File: src/rtl/attn_pkg.sv
// Shared definitions for the attention datapath: default element geometry,
// controller state encoding and index-width helper.
package attn_pkg;

  localparam int DEFAULT_DATA_WIDTH  = 16;
  localparam int DEFAULT_DATA_LENGTH = 8;

  typedef enum logic {
    ST_ACCUM = 1'b0,
    ST_DONE  = 1'b1
  } state_e;

  // A single-chunk row still needs a one-bit index port.
  function automatic int idx_width(input int n);
    return (n > 1) ? $clog2(n) : 1;
  endfunction

endpackage

File: src/rtl/min_reduce_ctrl_min.sv
// Combinational unsigned minimum across DATA_LENGTH lanes; on equal values
// the lowest lane wins, which does not change the result value.
module Min #(
  parameter int DATA_WIDTH  = 16,
  parameter int DATA_LENGTH = 8
) (
  input  logic [DATA_WIDTH*DATA_LENGTH-1:0] data,
  output logic [DATA_WIDTH-1:0]             min_val
);

  always_comb begin
    min_val = data[DATA_WIDTH-1:0];
    for (int k = 1; k < DATA_LENGTH; k++) begin
      if (data[DATA_WIDTH*k +: DATA_WIDTH] < min_val)
        min_val = data[DATA_WIDTH*k +: DATA_WIDTH];
    end
  end

endmodule

File: src/rtl/min_reduce_ctrl.sv
// Streams a row of NUM_CHUNKS chunks through one shared Min and keeps a
// running minimum plus the index of the first chunk that produced it.
//
// state    | meaning
// ST_ACCUM | accepting chunks of the current row
// ST_DONE  | result presented, waiting for out_ready
module min_reduce_ctrl
  import attn_pkg::*;
#(
  parameter int DATA_WIDTH  = DEFAULT_DATA_WIDTH,
  parameter int DATA_LENGTH = DEFAULT_DATA_LENGTH,
  parameter int NUM_CHUNKS  = 4,
  parameter int IDX_WIDTH   = idx_width(NUM_CHUNKS)
) (
  input  logic                              clk,
  input  logic                              rst,
  input  logic                              in_valid,
  output logic                              in_ready,
  input  logic [DATA_WIDTH*DATA_LENGTH-1:0] in_data,
  output logic                              out_valid,
  input  logic                              out_ready,
  output logic [DATA_WIDTH-1:0]             out_min,
  output logic [IDX_WIDTH-1:0]              out_chunk_idx,
  output logic                              busy
);

  localparam logic [IDX_WIDTH-1:0] LAST_CNT = IDX_WIDTH'(NUM_CHUNKS - 1);

  state_e                 state, state_nxt;
  logic [IDX_WIDTH-1:0]   cnt;
  logic [DATA_WIDTH-1:0]  run_min;
  logic [IDX_WIDTH-1:0]   run_idx;
  logic [DATA_WIDTH-1:0]  cmin;
  logic                   accept;

  Min #(
    .DATA_WIDTH  (DATA_WIDTH),
    .DATA_LENGTH (DATA_LENGTH)
  ) u_min (
    .data    (in_data),
    .min_val (cmin)
  );

  assign accept = in_valid && (state == ST_ACCUM);

  always_ff @(posedge clk) begin
    if (rst) state <= ST_ACCUM;
    else     state <= state_nxt;
  end

  always_comb begin
    state_nxt = state;
    case (state)
      ST_ACCUM: if (accept && (cnt == LAST_CNT)) state_nxt = ST_DONE;
      ST_DONE:  if (out_ready)                   state_nxt = ST_ACCUM;
      default:                                   state_nxt = ST_ACCUM;
    endcase
  end

  always_comb begin
    in_ready      = (state == ST_ACCUM);
    out_valid     = (state == ST_DONE);
    out_min       = run_min;
    out_chunk_idx = run_idx;
    busy          = (state == ST_DONE) || (cnt != '0);
  end

  // Strict less-than keeps the earliest chunk when minima tie.
  always_ff @(posedge clk) begin
    if (rst) begin
      cnt     <= '0;
      run_min <= '0;
      run_idx <= '0;
    end else if (accept) begin
      if (cnt == '0) begin
        run_min <= cmin;
        run_idx <= '0;
      end else if (cmin < run_min) begin
        run_min <= cmin;
        run_idx <= cnt;
      end
      if (cnt == LAST_CNT) cnt <= '0;
      else                 cnt <= cnt + IDX_WIDTH'(1);
    end
  end

endmodule
File: config.mk
export PLATFORM = asap7
export DESIGN_NAME = min_reduce_ctrl
export DESIGN_NICKNAME = d
export VERILOG_FILES = /design/src/rtl/attn_pkg.sv /design/src/rtl/min_reduce_ctrl_min.sv /design/src/rtl/min_reduce_ctrl.sv
export SDC_FILE = /design/constraint.sdc
export NUM_CORES = 1
export LEC_CHECK = 0
export ABC_AREA = 1
export CORE_ASPECT_RATIO = 1.25
export CORE_MARGIN = 1
export CORE_UTILIZATION = 27
export CORNER = TC
export DETAILED_ROUTE_END_ITERATION = 8
export DONT_BUFFER_PORTS = 1
export SYNTH_ARGS = -nofsm -noshare
export SYNTH_HDL_FRONTEND = slang
export SYNTH_SLANG_ARGS = --single-unit
File: constraint.sdc
# times in ps, capacitances in fF
create_clock -name clk -period 1530 [get_ports clk]
set_input_delay 153 -clock clk [delete_from_list [all_inputs] [get_ports clk]]
set_output_delay 153 -clock clk [all_outputs]
set_load 10 [all_outputs]
* Yosys cells after proc, flatten, opt, wreduce, memory -nomap -nowiden *
Cells that the tools add are included.

cells by class
  $add $sub $neg = 1
  multipliers = 0
  div/mod/pow operators = 0
  order comparisons = 8
  equal/unequal tests = 1
  shifts and indexed selects = 0
  mux-type cells = 15
  bitwise logic cells = 1
  reduce and logical (&&, ||, !) cells = 7

operator list
  kind                   count
  $mux W16               9
  $lt A16 B16 Y1         8
  $mux W2                3
  $reduce_bool A2 Y1     2
  $add A2 B1 Y2 const B  1
  $eq A2 B2 Y1 const B   1
  $logic_and A1 B1 Y1    2
  $logic_not A2 Y1       1
  $mux W1                2
  $pmux W1 S2            1
  $reduce_and A2 Y1      1
  $logic_or A1 B1 Y1     1
  $not A1 Y1             1

word-level totals
  register bits after elaboration = 21
  latch bits = 0
  memory bits (writable) = 0
  ROM bits = 0
  output and inout bits = 21
  word-level logic and storage cells = 37
  memories = 0

* Logic depth before layout (Yosys ltp) *
Gate-level depths: netlist of run 1.

  depth in word-level cells = 17
  depth in mapped cells = 76
  mapped depth without buffers = 68

* Cells and area by module *
Synthesis of run 1 repeated with hierarchy kept, for this count alone.

unflattened totals
  cell total of the unflattened synthesis = 1,901
  area total of the unflattened synthesis = 182.279 sq um

modules (own cells, without submodules)
  module           times used  cells an instance  area each (sq um)  seq. area each (sq um)
  Min              1           1,689              156.968            0.000
  min_reduce_ctrl  1           212                25.311             6.124

* Worst setup path before layout of run 1 *
No wires, ideal clock.

  path type = in2reg
  start point = input in_data[23]
  end point = register run_min[6], in the netlist out_min[6]
  library setup time = 21.5 ps
  arrival time = 1,708.7 ps
  data required time = 1,508.5 ps
  setup slack = -200.2 ps
  cell stages on the path = 68
  cells stage by stage = BUFx3 -> XOR2x2 -> NOR2x1 -> AOI21x1 -> OAI21x1 -> NAND2x1 -> BUFx6f -> BUFx4f -> NAND3x1 -> AOI21x1 -> NOR2x1 -> NAND2x1 -> NOR2x1 -> NAND2x1 -> INVx1 -> AOI21x1 -> BUFx6f -> NOR2x1 -> [... 32 more ...] -> AOI21x1 -> AO21x1 -> AOI21x1 -> OAI21x1 -> AOI21x1 -> BUFx6f -> NAND2x1 -> NAND2x1 -> INVx1 -> NAND2x1 -> NAND3x1 -> NOR2x1 -> AND2x2 -> NAND2x1 -> AOI21x1 -> BUFx3 -> OAI21x1 -> AOI21x1

on the way
  cells in the longest elaborated chain, start to end = 17

RTL lines
  what                          RTL line                   RTL
  start, declared               min_reduce_ctrl.sv:19      input logic [DATA_WIDTH*DATA_LENGTH-1:0] in_data,
  $lt A16 B16 Y1                min_reduce_ctrl_min.sv:14  if (data[DATA_WIDTH*k +: DATA_WIDTH] < min_val)
  $mux W16 *                    min_reduce_ctrl_min.sv:14
  $lt A16 B16 Y1                min_reduce_ctrl_min.sv:14
  $mux W16 *                    min_reduce_ctrl_min.sv:14
  $lt A16 B16 Y1                min_reduce_ctrl_min.sv:14
  $mux W16 *                    min_reduce_ctrl_min.sv:14
  $lt A16 B16 Y1                min_reduce_ctrl_min.sv:14
  $mux W16 *                    min_reduce_ctrl_min.sv:14
  $lt A16 B16 Y1                min_reduce_ctrl_min.sv:14
  $mux W16 *                    min_reduce_ctrl_min.sv:14
  $lt A16 B16 Y1                min_reduce_ctrl_min.sv:14
  $mux W16 *                    min_reduce_ctrl_min.sv:14
  $lt A16 B16 Y1                min_reduce_ctrl_min.sv:14
  $mux W16 *                    min_reduce_ctrl_min.sv:14
  $lt A16 B16 Y1                min_reduce_ctrl.sv:78      end else if (cmin < run_min) begin
  $reduce_bool A2 Y1 (no line)  -
  $reduce_and A2 Y1 (no line)   -
  end signal, assigned          min_reduce_ctrl.sv:76      run_min <= cmin;
  end signal, assigned          min_reduce_ctrl.sv:79      run_min <= cmin;
  end, declared                 min_reduce_ctrl.sv:31      logic [DATA_WIDTH-1:0] run_min;

Mark *: on every way between the ends. The rest lies on a longest branch, timed or not. The select of a mux whose other input is x is not followed.
A chain may end at the register's enable or synchronous reset.

* Worst setup path in the final report of run 1 *
  start point = input in_data[20]
  end point = register run_min[11], in the netlist out_min[11]

Same word-level chain as after synthesis.

==> impl_table.tex, run 1 <==
\begin{tabular}{lr}
\hline
Metric & Value \\
\hline
\multicolumn{2}{l}{\textbf{Routing}} \\
\quad Pre-Repair DR Iteration Count & 4 \\
\quad DR iter-0 viols & 142 \\
\quad Routed M4 length & 341 um \\
\quad Residual DRC & 0 \\
\quad Total routed wire length on the M2 layer & 1526 um \\
\quad M3 routed WL & approximately 2200 um \\
\quad Remaining number of nets flagged by the antenna check after routing & 0 \\
\quad DR WL/cell & 1.657 um \\
\quad Avg Vias per Cell & 5.957 \\
\quad Post-detailed-routing wire length & 4406 um \\
\quad Overall via count from detail\_route & 15840 \\
\multicolumn{2}{l}{\textbf{STA}} \\
\quad Minimum clock period after layout & between 1500 and 2000 ps \\
\quad Setup repair after global routing missed its margin & yes \\
\quad Worst Skew & 1.810 ps \\
\quad Highest clock rate & 629.3 MHz \\
\quad Final setup violation count & 18 \\
\quad Number of hold-slack violations in the final timing report & 0 \\
\quad Worst-case setup margin in the final layout & -59.04 ps \\
\quad Relative slew margins & 0.3879 \\
\quad Final number of max-transition violations & 0 \\
\quad Final cycle utilization of the critical path & 1.039 \\
\quad Worst Max-Slew Pin Slew & 195.9 ps \\
\quad Final TNS setup & -1024 ps \\
\multicolumn{2}{l}{\textbf{Clocking}} \\
\quad Maximum buffer depth of the clock tree & 2 \\
\quad Clock latency at the later pin of the worst-skew pair & between 40 and 50 ps \\
\quad Root Driver & BUFx8 \\
\quad Inserted Clock Buffers & 3 \\
\quad Clock net sink count & 21 \\
\quad Hold\_buf cts & 0 \\
\quad Clock slew seen by the registers of the worst setup and hold paths & 17 ps \\
\quad Clock tree from TritonCTS & done \\
\quad CTS H-tree lvls & 1 \\
\multicolumn{2}{l}{\textbf{Layout}} \\
\quad Fin nets & 2576 \\
\quad Cell Count, Final, Fillers Out & 2659 \\
\quad Commonest non-fill, non-tap cells in the layout & NAND2x1 (490), BUFx3 (465), AOI21x1 (354) \\
\quad Filler cells & 3536 \\
\quad Growth of design area from synthesis to finish & 28.76\% \\
\quad Fraction of layout cells with a size suffix above 1 & 0.2714 \\
\quad Most frequent standard cell in the layout excluding fill and tap cells & NAND2x1 \\
\quad Number of diodes added for antenna fixing & 0 \\
\quad Fin util & 0.3525 \\
\multicolumn{2}{l}{\textbf{Pwr}} \\
\quad Total power per unit cell area & 1840 nW/um\^{}2 \\
\quad Final Power & $\sim$450 uW \\
\quad Leak & about 200 nW \\
\quad Peak supply drop & 0.4548 mV \\
\multicolumn{2}{l}{\textbf{Critical path}} \\
\quad Crit path largest cell delay & 40 ps \\
\quad Critical path peak fanout & 24 \\
\quad Cell count of the worst reg-to-reg path & 14 \\
\quad Critical path endpoint category & flip-flop \\
\quad Critical-path top delay cell & BUFx6f \\
\quad CP most frequent cell & AOI21x1 \\
\quad Data required, critical path & 1564 ps \\
\quad CP Data Arrival Time & 1623 ps \\
\quad Critical path start-end classification & in2reg \\
\quad Startpoint type of the worst setup path & primary input \\
\multicolumn{2}{l}{\textbf{Placed design}} \\
\quad Half-perimeter wire length after placement & 4088 um \\
\quad Port Buffers & 0 \\
\quad GP Congestion & 0.5663 \\
\quad Placement Setup Slack & -136.7 ps \\
\quad Count of placed standard cells including taps & 2606 \\
\multicolumn{2}{l}{\textbf{Global route}} \\
\quad Number of global-route vias before repair & about 15000 \\
\quad Global-route wire length before repair & 7178 um \\
\quad Gr ovfl total & 0 \\
\quad Global routing usage summed across all routing layers & 0.06768 \\
\quad Pin count of the biggest net entering global routing & 25 \\
\multicolumn{2}{l}{\textbf{Worst hold path}} \\
\quad Hold Crit Class & reg2reg \\
\quad Worst hold path stage count & 2 \\
\multicolumn{2}{l}{\textbf{Yosys}} \\
\quad Yosys warnings & 1 \\
\quad Number of instances in the synthesized netlist & 1987 \\
\quad Sequential share of the synthesized area & 0.03258 \\
\quad Number of distinct library cell variants in the gate-level netlist after synthesis & 25 \\
\quad Mapped Nets & 2119 \\
\quad Summed instance area of the synthesized netlist & roughly 190 sq um \\
\quad Flops \& latches, synth & 21 \\
\quad Average size of a mapped cell & approximately 0.095 sq um \\
\multicolumn{2}{l}{\textbf{Run}} \\
\quad Count of maximum capacitance violations & 0 \\
\multicolumn{2}{l}{\textbf{Die}} \\
\quad Core area & 686.5 sq um \\
\quad Chip height & 31.50 um \\
\quad Starting Density & 0.2738 \\
\quad \# rows & 108 \\
\quad Die ar. & a little over 800 sq um \\
\quad Total I/O pin count & 153 \\
\quad Chip Width & 25.60 um \\
\multicolumn{2}{l}{\textbf{Status}} \\
\quad Failing checks & setup timing \\
\quad Result of the run & complete, but fails checks \\
\hline
\end{tabular}
==> through the flow <==
| stage | cell area (sq um) | hold WS, ps |
|---|---|---|
| 6_report | 242.0 | 71.48 |
| 5_1_grt | 242.0 | 73.93 |
| 4_1_cts | 241.2 | 72.19 |
| 3_5_place_dp | 234.3 | 72.28 |
| 3_3_place_gp | 234.3 | 73.44 |
| 2_1_floorplan | 191.2 | 69.79 |
==> routing by layer <==
layer / GRT usage / up-vias / share of wire
M5: 0.03493 / 0 / 0.086
M2: 0.1336 / 8207 / 0.35
M1: - / 7146 / -
M7: 0 / - / 0
M3: 0.1409 / 397 / 0.49
M6: 0 / 0 / 0
M4: 0.01984 / 89 / 0.077
==> cells by family (layout without fill, tap and decap cells) <==
kind of cell,count (synthesis),in the layout,share of synthesized area
buffers and inverters,420,876,0.1179
xor gates and xnor gates,32,32,0.02731
and+or+nand+nor,885,885,0.4301
AOI/OAI and AO/OA,629,629,0.3921
DFF,21,21,0.03258
==> power by group <==
part	total [mW]	leakage [nW]	switching, mW	internal, mW
clock network	0.0150	1.02	0.00557	0.00942
logic	0.408	195	0.228	0.180
registers	0.0223	4.71	0.00215	0.0202
==> layout make-up <==
cell class,count,area [sq um],area share
Clock buffer,4,0.7290,0.003012
Tap cell,216,6.299,0.02603
Timing Repair Buffer,532,50.97,0.2106
Sequential cell,21,6.124,0.02530
Inverter,340,15.06,0.06223
Multi-Input combinational cell,1546,162.8,0.6728
==> worst paths after layout <==
check                                 start               end  slack, ps
worst max-delay path            in_data[20]       out_min[11]        -59
worst min-delay path                 cnt[1]  out_chunk_idx[1]         71
worst max register to register  out_min[15]        out_min[1]       1140
worst min register to register       cnt[1]  out_chunk_idx[1]         71
==> synth_stat cells <==
master      n  area, sq um
AOI22x1     1       0.1458
AOI21x1   354        41.29
NOR2x1    278        24.32
INVx1     337        14.74
OAI21x1   245        28.58
BUFx4f      7       0.8165
BUFx6f      8        1.166
NAND2x2     1       0.1458
AOI211x1   12        2.100
XNOR2x2     6       0.9623
BUFx12f     1       0.2624
INVx3       1      0.07290
AND3x1      7       0.6124
AO21x1     10       0.8748
BUFx2      42        3.062
OR2x2       1      0.08748
XOR2x2     26        4.170
DFFHQNx1   21        6.124
NOR3x1     10        1.604
AND2x2     21        1.837
BUFx3      22        1.925
INVx2       2       0.1166
NAND3x1    36        5.774
NAND2x1   531        46.45
OA21x2      7       0.7144
==> registers in the layout, summed over array words and instances (netlist names) <==
| name | cells |
|---|---|
| cnt | 2 |
| out_chunk_idx | 2 |
| out_min | 16 |
| out_valid | 1 |
==> what timing repair did <==
action	CTS	global route
gates cloned	13	0
endpoints found under the setup margin	18	18
setup buffers	29	7
pin swaps	50	29
gates resized for setup	59	5
==> critical path: cells and delay by family <==
kind / cells / cell delay (ps)
and+or+nand+nor: 27 / 464
buffers and inverters: 15 / 386
AOI/OAI and AO/OA: 26 / 511
xor gates and xnor gates: 2 / 68
No activity file was read; power rests on OpenSTA's default activity.
==> run 2: changes to the inputs <==
==> constraint.sdc (replaced) <==
# times in ps, capacitances in fF
create_clock -name clk -period 1360 [get_ports clk]
set_input_delay 136 -clock clk [delete_from_list [all_inputs] [get_ports clk]]
set_output_delay 136 -clock clk [all_outputs]
set_load 10 [all_outputs]
==> run 2 against run 1 <==
Effect of this change:
- the run still ends with setup timing unresolved
- non-clock buffer count down 15
- critical path type unchanged
- global-route usage down 0.33 points
- clock power up 12%
- clock skew up 0.10 ps
- worst setup slack worse by 150 ps
- via count down 1.1%
- worst hold slack better by 2.0 ps
- largest cell class unchanged
- wire length down 3.5%
- largest power group unchanged
- sequential share of layout area about the same
- first-iteration DRC count down 19%
==> impl_table.tex, run 2 (synthesis results as in run 1) <==
\begin{tabular}{lr}
\hline
Metric & Value \\
\hline
\multicolumn{2}{l}{\textbf{Status}} \\
\quad Result of the run & complete, but fails checks \\
\quad Failing checks & setup timing \\
\multicolumn{2}{l}{\textbf{Clocking}} \\
\quad Clock latency at the later pin of the worst-skew pair & 46 ps (about the same) \\
\quad Maximum buffer depth of the clock tree & 2 (unchanged) \\
\quad Clock net sink count & 21 (unchanged) \\
\quad Clock slew seen by the registers of the worst setup and hold paths & 17 ps (about the same) \\
\quad Root Driver & BUFx8 \\
\quad Clock tree from TritonCTS & done \\
\quad Hold\_buf cts & 0 (unchanged) \\
\quad Inserted Clock Buffers & 3 (unchanged) \\
\quad CTS H-tree lvls & 1 (unchanged) \\
\multicolumn{2}{l}{\textbf{Critical path}} \\
\quad Crit path largest cell delay & 39 ps (about the same) \\
\quad Cell count of the worst reg-to-reg path & 13 (-1) \\
\quad Critical path peak fanout & 17 (-29\%) \\
\quad Critical path buffer and inverter count & 15 (unchanged) \\
\quad Critical path endpoint category & flip-flop \\
\quad Source of the worst register-to-register timing path & out\_min[15] \\
\quad Data required, critical path & 1393 ps (-170 ps) \\
\quad Terminus of the critical flop-to-flop path & out\_min[6] \\
\quad CP most frequent cell & NAND2x1 \\
\quad Critical path start-end classification & in2reg \\
\quad Category of cells accounting for the largest share of critical-path delay & simple AND/OR/NAND/NOR gates \\
\quad R2r setup slk & 984 ps (-156 ps) \\
\quad CP Data Arrival Time & 1601 ps (-22 ps) \\
\quad Critical-path top delay cell & BUFx3 \\
\quad Startpoint type of the worst setup path & primary input \\
\multicolumn{2}{l}{\textbf{STA}} \\
\quad Worst Skew & 1.912 ps (+0.1024 ps) \\
\quad Minimum clock period after layout & 1568 ps \\
\quad Relative slew margins & 0.4041 (+0.01619) \\
\quad Worst-case setup margin in the final layout & -207.6 ps (-148.5 ps) \\
\quad Worst Max-Slew Pin Slew & 190.7 ps (-5.180 ps) \\
\quad Number of hold-slack violations in the final timing report & 0 (unchanged) \\
\quad Final cycle utilization of the critical path & 1.153 \\
\quad Highest clock rate & 637.9 MHz \\
\quad Setup repair after global routing missed its margin & yes \\
\quad Final setup violation count & 18 (unchanged) \\
\quad Final number of max-transition violations & 0 (unchanged) \\
\multicolumn{2}{l}{\textbf{Pwr}} \\
\quad Final Power & 487.8 uW (+9.5\%) \\
\quad Part of the power in registers & 0.051 (about the same) \\
\quad Leak & 195.1 nW (-2.6\%) \\
\quad Combinational Power Share & 0.914 (-0.002) \\
\quad Proportion of power drawn by the clock network & 0.034 (about the same) \\
\quad Peak supply drop & 0.4843 mV (+6.5\%) \\
\quad Total power per unit cell area & 2043 nW/um\^{}2 (+11\%) \\
\quad Cell-internal power & 228.1 uW (+8.9\%) \\
\quad Net Sw Frac & 0.5320 (+0.002705) \\
\quad Switching component of the power & 259.5 uW (+10\%) \\
\multicolumn{2}{l}{\textbf{Routing}} \\
\quad DR iter-0 viols & 115 (-19\%) \\
\quad Post-detailed-routing wire length & 4252 um (-3.5\%) \\
\quad Overall via count from detail\_route & 15670 (-1.1\%) \\
\quad Remaining number of nets flagged by the antenna check after routing & 0 (unchanged) \\
\quad Residual DRC & 0 (unchanged) \\
\quad Pre-Repair DR Iteration Count & 4 (unchanged) \\
\quad DR WL/cell & 1.608 um (-2.9\%) \\
\quad Avg Vias per Cell & 5.926 (-0.52\%) \\
\multicolumn{2}{l}{\textbf{Layout}} \\
\quad Number of diodes added for antenna fixing & 0 (unchanged) \\
\quad Fin util & 0.3477 (-0.004799) \\
\quad Largest register FFs & 16 (unchanged) \\
\quad Most frequent standard cell in the layout excluding fill and tap cells & NAND2x1 \\
\quad Fraction of layout cells with a size suffix above 1 & 0.2578 (-0.01356) \\
\quad Growth of design area from synthesis to finish & 27.01\% \\
\quad Filler cells & 3446 (-2.5\%) \\
\quad Commonest non-fill, non-tap cells in the layout & NAND2x1 (507), BUFx3 (454), AOI21x1 (354) \\
\quad Fin nets & 2561 (-0.58\%) \\
\multicolumn{2}{l}{\textbf{Die}} \\
\quad \# rows & 108 (unchanged) \\
\quad Starting Density & 0.2738 (unchanged) \\
\quad Chip height & 31.50 um (unchanged) \\
\quad Core area & 686.5 sq um (unchanged) \\
\quad Die ar. & 806.3 sq um (unchanged) \\
\quad Chip Width & 25.60 um (unchanged) \\
\quad Total I/O pin count & 153 (unchanged) \\
\multicolumn{2}{l}{\textbf{Placed design}} \\
\quad Port Buffers & 0 (unchanged) \\
\quad Placement Setup Slack & -282.4 ps (-145.7 ps) \\
\quad GP Congestion & 0.5641 (-0.39\%) \\
\quad Half-perimeter wire length after placement & 4082 um (-0.13\%) \\
\multicolumn{2}{l}{\textbf{Worst hold path}} \\
\quad Worst hold path stage count & 2 (unchanged) \\
\quad Destination of the worst hold path & out\_chunk\_idx[0] \\
\quad Hold Crit Class & reg2reg \\
\quad Launch instance of the worst min-delay path & cnt[0] \\
\multicolumn{2}{l}{\textbf{Global route}} \\
\quad Most used routing layer in global routing & M2 \\
\quad Global-route wire length before repair & 6847 um (-4.6\%) \\
\quad Global routing M3 resource utilization & 0.1277 (-0.01316) \\
\quad Global routing usage summed across all routing layers & 0.06439 (-0.003286) \\
\quad Number of global-route vias before repair & 14520 (-4.3\%) \\
\quad GRT M2 Usage & 0.1315 (-0.002057) \\
\quad M4 layer usage reported by global route & 0.01989 (+0.00004840) \\
\quad Pin count of the biggest net entering global routing & 26 (+4.0\%) \\
\quad Gr ovfl total & 0 (unchanged) \\
\multicolumn{2}{l}{\textbf{Run}} \\
\quad Count of maximum capacitance violations & 0 (unchanged) \\
\hline
\end{tabular}
## run 2: cell count changes in the layout (fill, tap and decap cells not counted), sizes merged
cell / previous run / this run
BUF: 536 / 521
## run 2: cell type report
class | count | area (sq um) | area share
Multi-Input combinational cell | 1546 | 161.6 | 0.6769
Timing Repair Buffer | 517 | 48.95 | 0.2050
Inverter | 340 | 15.03 | 0.06297
Tap cell | 216 | 6.299 | 0.02638
Clock buffer | 4 | 0.7290 | 0.003054
Sequential cell | 21 | 6.124 | 0.02565
## run 2: worst max path at each step
stage | from | to | slack [ps] | depth (start not counted)
detailed placement | in_data[31] | out_min[15] | -282 | 69
global route | in_data[3] | out_min[6] | -283 | 75
CTS | in_data[31] | out_min[15] | -217 | 70
floorplan | in_data[31] | out_min[6] | -305 | 69
global placement | in_data[31] | out_min[15] | -273 | 69
finish | in_data[3] | out_min[6] | -208 | 72
## run 2: worst min-delay path, delay by kind of cell (launching register included)
family	cells	cell delay (ps)
and+or+nand+nor	2	32
DFF	1	56
## run 2: per-stage QoR
stage / std cells / TNS, ps / cell area, sq um / hold WS, ps
2_1_floorplan: 1987 / -5449 / 191.2 / 69.79
3_3_place_gp: 2613 / -4868 / 234.6 / 74.26
3_5_place_dp: 2613 / -5057 / 234.6 / 73.52
4_1_cts: 2618 / -3855 / 235.7 / 74.58
5_1_grt: 2644 / -5028 / 238.7 / 76.19
6_report: 2644 / -3660 / 238.7 / 73.48
## run 2: power by group through the flow
stage	registers [mW]	logic [mW]	clock network, mW
global route	0.0252	0.471	0.0176
CTS	0.0251	0.443	0.0169
global placement	0.0257	0.439	0
finish	0.0250	0.446	0.0168
detailed placement	0.0256	0.442	0
floorplan	0.0252	0.329	0
## run 2: routing by layer
metal / vias up / wire length [um]
M1: 7117 / -
M5: 2 / 390
M7: - / 0
M6: 0 / 0
M4: 87 / 341
M3: 408 / 2022
M2: 8054 / 1498
## run 2: repair_timing
item | in CTS | in global routing
cloned | 0 | 3
endpoints found under the setup margin | 18 | 18
resized for setup | 5 | 14
setup buffers | 1 | 23
pin swaps | 0 | 2
==> run 3: changes to the inputs <==
--- a/config.mk
+++ b/config.mk
@@ -6,12 +6,15 @@
 export NUM_CORES = 1
 export LEC_CHECK = 0
 export ABC_AREA = 1
+export CELL_PAD_IN_SITES_DETAIL_PLACEMENT = 2
+export CELL_PAD_IN_SITES_GLOBAL_PLACEMENT = 2
 export CORE_ASPECT_RATIO = 1.25
 export CORE_MARGIN = 1
 export CORE_UTILIZATION = 27
 export CORNER = TC
 export DETAILED_ROUTE_END_ITERATION = 8
 export DONT_BUFFER_PORTS = 1
+export PLACE_DENSITY_LB_ADDON = 0.1
 export SYNTH_ARGS = -nofsm -noshare
 export SYNTH_HDL_FRONTEND = slang
 export SYNTH_SLANG_ARGS = --single-unit
==> run 3 against run 2 <==
Effect of this change:
- the flow still finishes with violations (setup timing)
- register-to-register slack got worse by 17 ps
- worst setup slack got worse by 55 ps
- worst hold slack improved by 2.4 ps
==> impl_table.tex, run 3 (synthesis results as in run 1) <==
\begin{tabular}{lr}
\hline
Metric & Value \\
\hline
\multicolumn{2}{l}{\textbf{Status}} \\
\quad Result of the run & complete, but fails checks \\
\quad Failing checks & setup timing \\
\multicolumn{2}{l}{\textbf{Critical path}} \\
\quad CP Data Arrival Time & 1664 ps (+63 ps) \\
\quad CP most frequent cell & AOI21x1 \\
\quad Cell count of the worst reg-to-reg path & 13 (unchanged) \\
\quad Source of the critical timing path & in\_data[31] \\
\quad Source of the worst register-to-register timing path & out\_min[15] \\
\quad R2r setup slk & 967 ps (-17 ps) \\
\quad Critical path endpoint category & flip-flop \\
\quad Startpoint type of the worst setup path & primary input \\
\quad Critical-path top delay cell & OAI21x1 \\
\quad Crit path largest cell delay & 35 ps (-5 ps) \\
\quad Critical path start-end classification & in2reg \\
\quad Critical path peak fanout & 18 (+1) \\
\quad Worst Setup EP & out\_chunk\_idx[0] \\
\quad Terminus of the critical flop-to-flop path & out\_chunk\_idx[0] \\
\quad Data required, critical path & 1402 ps (+8 ps) \\
\multicolumn{2}{l}{\textbf{STA}} \\
\quad Final setup violation count & 18 (unchanged) \\
\quad Setup repair after global routing missed its margin & yes \\
\quad Worst Max-Slew Pin Slew & 206.0 ps (+15.27 ps) \\
\quad Minimum clock period after layout & 1623 ps (+54.94 ps) \\
\quad Number of hold-slack violations in the final timing report & 0 (unchanged) \\
\quad Worst-case setup margin in the final layout & -262.5 ps (-54.94 ps) \\
\quad Relative slew margins & 0.3564 (-0.04772) \\
\quad Highest clock rate & 616.3 MHz (-3.4\%) \\
\quad Worst Skew & 2.262 ps (+0.3500 ps) \\
\quad Final cycle utilization of the critical path & 1.193 (+0.04040) \\
\quad Final number of max-transition violations & 0 (unchanged) \\
\multicolumn{2}{l}{\textbf{Die}} \\
\quad Chip Width & 25.60 um (unchanged) \\
\quad Total I/O pin count & 153 (unchanged) \\
\quad Die ar. & 806.3 sq um (unchanged) \\
\quad \# rows & 108 (unchanged) \\
\quad Core area & 686.5 sq um (unchanged) \\
\quad Chip height & 31.50 um (unchanged) \\
\quad Starting Density & 0.2738 (unchanged) \\
\multicolumn{2}{l}{\textbf{Placed design}} \\
\quad Half-perimeter wire length after placement & 5158 um (+26\%) \\
\quad Placed cell areas & 236.7 sq um (+0.87\%) \\
\quad Port Buffers & 0 (unchanged) \\
\quad GP Congestion & 0.5454 (-3.3\%) \\
\multicolumn{2}{l}{\textbf{Layout}} \\
\quad Post-route cell area & 247.3 sq um (+3.6\%) \\
\quad Growth of design area from synthesis to finish & 31.56\% \\
\quad Largest register FFs & 16 (unchanged) \\
\quad Fraction of layout cells with a size suffix above 1 & 0.2821 (+0.02427) \\
\quad Most frequent standard cell in the layout excluding fill and tap cells & NAND2x1 \\
\quad Number of diodes added for antenna fixing & 0 (unchanged) \\
\quad Commonest non-fill, non-tap cells in the layout & NAND2x1 (495), BUFx3 (478), AOI21x1 (354) \\
\quad Fin nets & 2618 (+2.2\%) \\
\quad Fin util & 0.3602 (+0.01244) \\
\multicolumn{2}{l}{\textbf{Routing}} \\
\quad Avg Vias per Cell & 6.003 (+1.3\%) \\
\quad DR iter-0 viols & 97 (-16\%) \\
\quad Residual DRC & 0 (unchanged) \\
\quad Post-detailed-routing wire length & 5503 um (+29\%) \\
\quad Remaining number of nets flagged by the antenna check after routing & 0 (unchanged) \\
\quad Overall via count from detail\_route & 16210 (+3.5\%) \\
\quad Pre-Repair DR Iteration Count & 5 (+1) \\
\quad DR WL/cell & 2.037 um (+27\%) \\
\multicolumn{2}{l}{\textbf{Clocking}} \\
\quad Clock slew seen by the registers of the worst setup and hold paths & 17 ps (about the same) \\
\quad Clock latency at the later pin of the worst-skew pair & 47 ps (about the same) \\
\quad Clock tree from TritonCTS & done \\
\quad Root Driver & BUFx8 \\
\quad Clock net sink count & 21 (unchanged) \\
\quad Maximum buffer depth of the clock tree & 2 (unchanged) \\
\quad CTS H-tree lvls & 1 (unchanged) \\
\quad Inserted Clock Buffers & 3 (unchanged) \\
\multicolumn{2}{l}{\textbf{Global route}} \\
\quad Gr ovfl total & 0 (unchanged) \\
\quad Number of global-route vias before repair & 17660 (+22\%) \\
\quad Global-route wire length before repair & 8827 um (+29\%) \\
\quad Pin count of the biggest net entering global routing & 19 (-27\%) \\
\quad Global routing usage summed across all routing layers & 0.08462 (+0.02023) \\
\multicolumn{2}{l}{\textbf{Run}} \\
\quad Count of maximum capacitance violations & 0 (unchanged) \\
\multicolumn{2}{l}{\textbf{Pwr}} \\
\quad Total power per unit cell area & 2100 nW/um\^{}2 (+2.8\%) \\
\quad Leak & 208.1 nW (+6.6\%) \\
\quad Final Power & 519.4 uW (+6.5\%) \\
\quad Peak supply drop & 0.4352 mV (-10\%) \\
\multicolumn{2}{l}{\textbf{Worst hold path}} \\
\quad Worst hold path stage count & 2 (unchanged) \\
\quad Hold Crit Class & reg2reg \\
\hline
\end{tabular}
-- run 3: changes by cell type in the layout (fill, tap and decap cells not counted), sizes merged --
cell and delta:
BUF +57
-- run 3: repair_timing --
item	in CTS	in global routing
gates resized for setup	60	14
hold buffers	0	0
setup buffers	52	8
endpoints found under the hold margin	0	0
gates cloned	7	0
pin swaps	34	18
setup endpoints to repair	18	18
-- run 3: worst min path at each step --
stage | start | slack, ps | end
2_1_floorplan | cnt[1] | 70 | out_chunk_idx[1]
3_3_place_gp | cnt[0] | 74 | out_chunk_idx[0]
3_5_place_dp | cnt[0] | 74 | out_chunk_idx[0]
4_1_cts | cnt[0] | 76 | out_chunk_idx[0]
5_1_grt | cnt[0] | 78 | out_chunk_idx[0]
6_report | cnt[0] | 76 | out_chunk_idx[0]
-- run 3: cell type report --
cell class,instances,area (sq um)
Clock buffer,4,0.7290
Fill cell,4662,439.3
Inverter,340,15.08
Multi-Input combinational cell,1546,162.5
Tap cell,216,6.299
Timing Repair Buffer,574,56.50
Sequential cell,21,6.124
-- run 3: power by group --
part,leakage (nW),switching [mW],internal (mW)
Clock,1.02,0.00675,0.0106
Combinational,202,0.266,0.211
Sequential,4.71,0.00235,0.0227
-- run 3: through the flow --
stage	hold slack (ps)	cells	setup TNS (ps)	setup WS, ps
after floorplan	69.79	1987	-5449	-305.5
final	75.93	2701	-4640	-262.5
after global routing	77.81	2701	-6202	-348.1
after CTS	75.72	2694	-4909	-275.9
after global placement	73.73	2631	-5919	-332.4
after detailed placement	74.43	2631	-6423	-359.9
-- run 3: metal layers --
metal  share of wire  up-vias  wire [um]  GRT usage
M4             0.048       92        262    0.01684
M6                 0        0          0          0
M1                 -     7230          -          -
M2              0.31     8621       1701     0.1440
M7                 0        -          0          0
M5             0.047        0        259    0.02475
M3              0.60      271       3280     0.2152
-- run 3: critical path, delay by kind of cell --
kind,cells,cell delay [ps]
xor+xnor,1,28
simple gates,26,418
compound gates,26,476
buf+inv,26,570
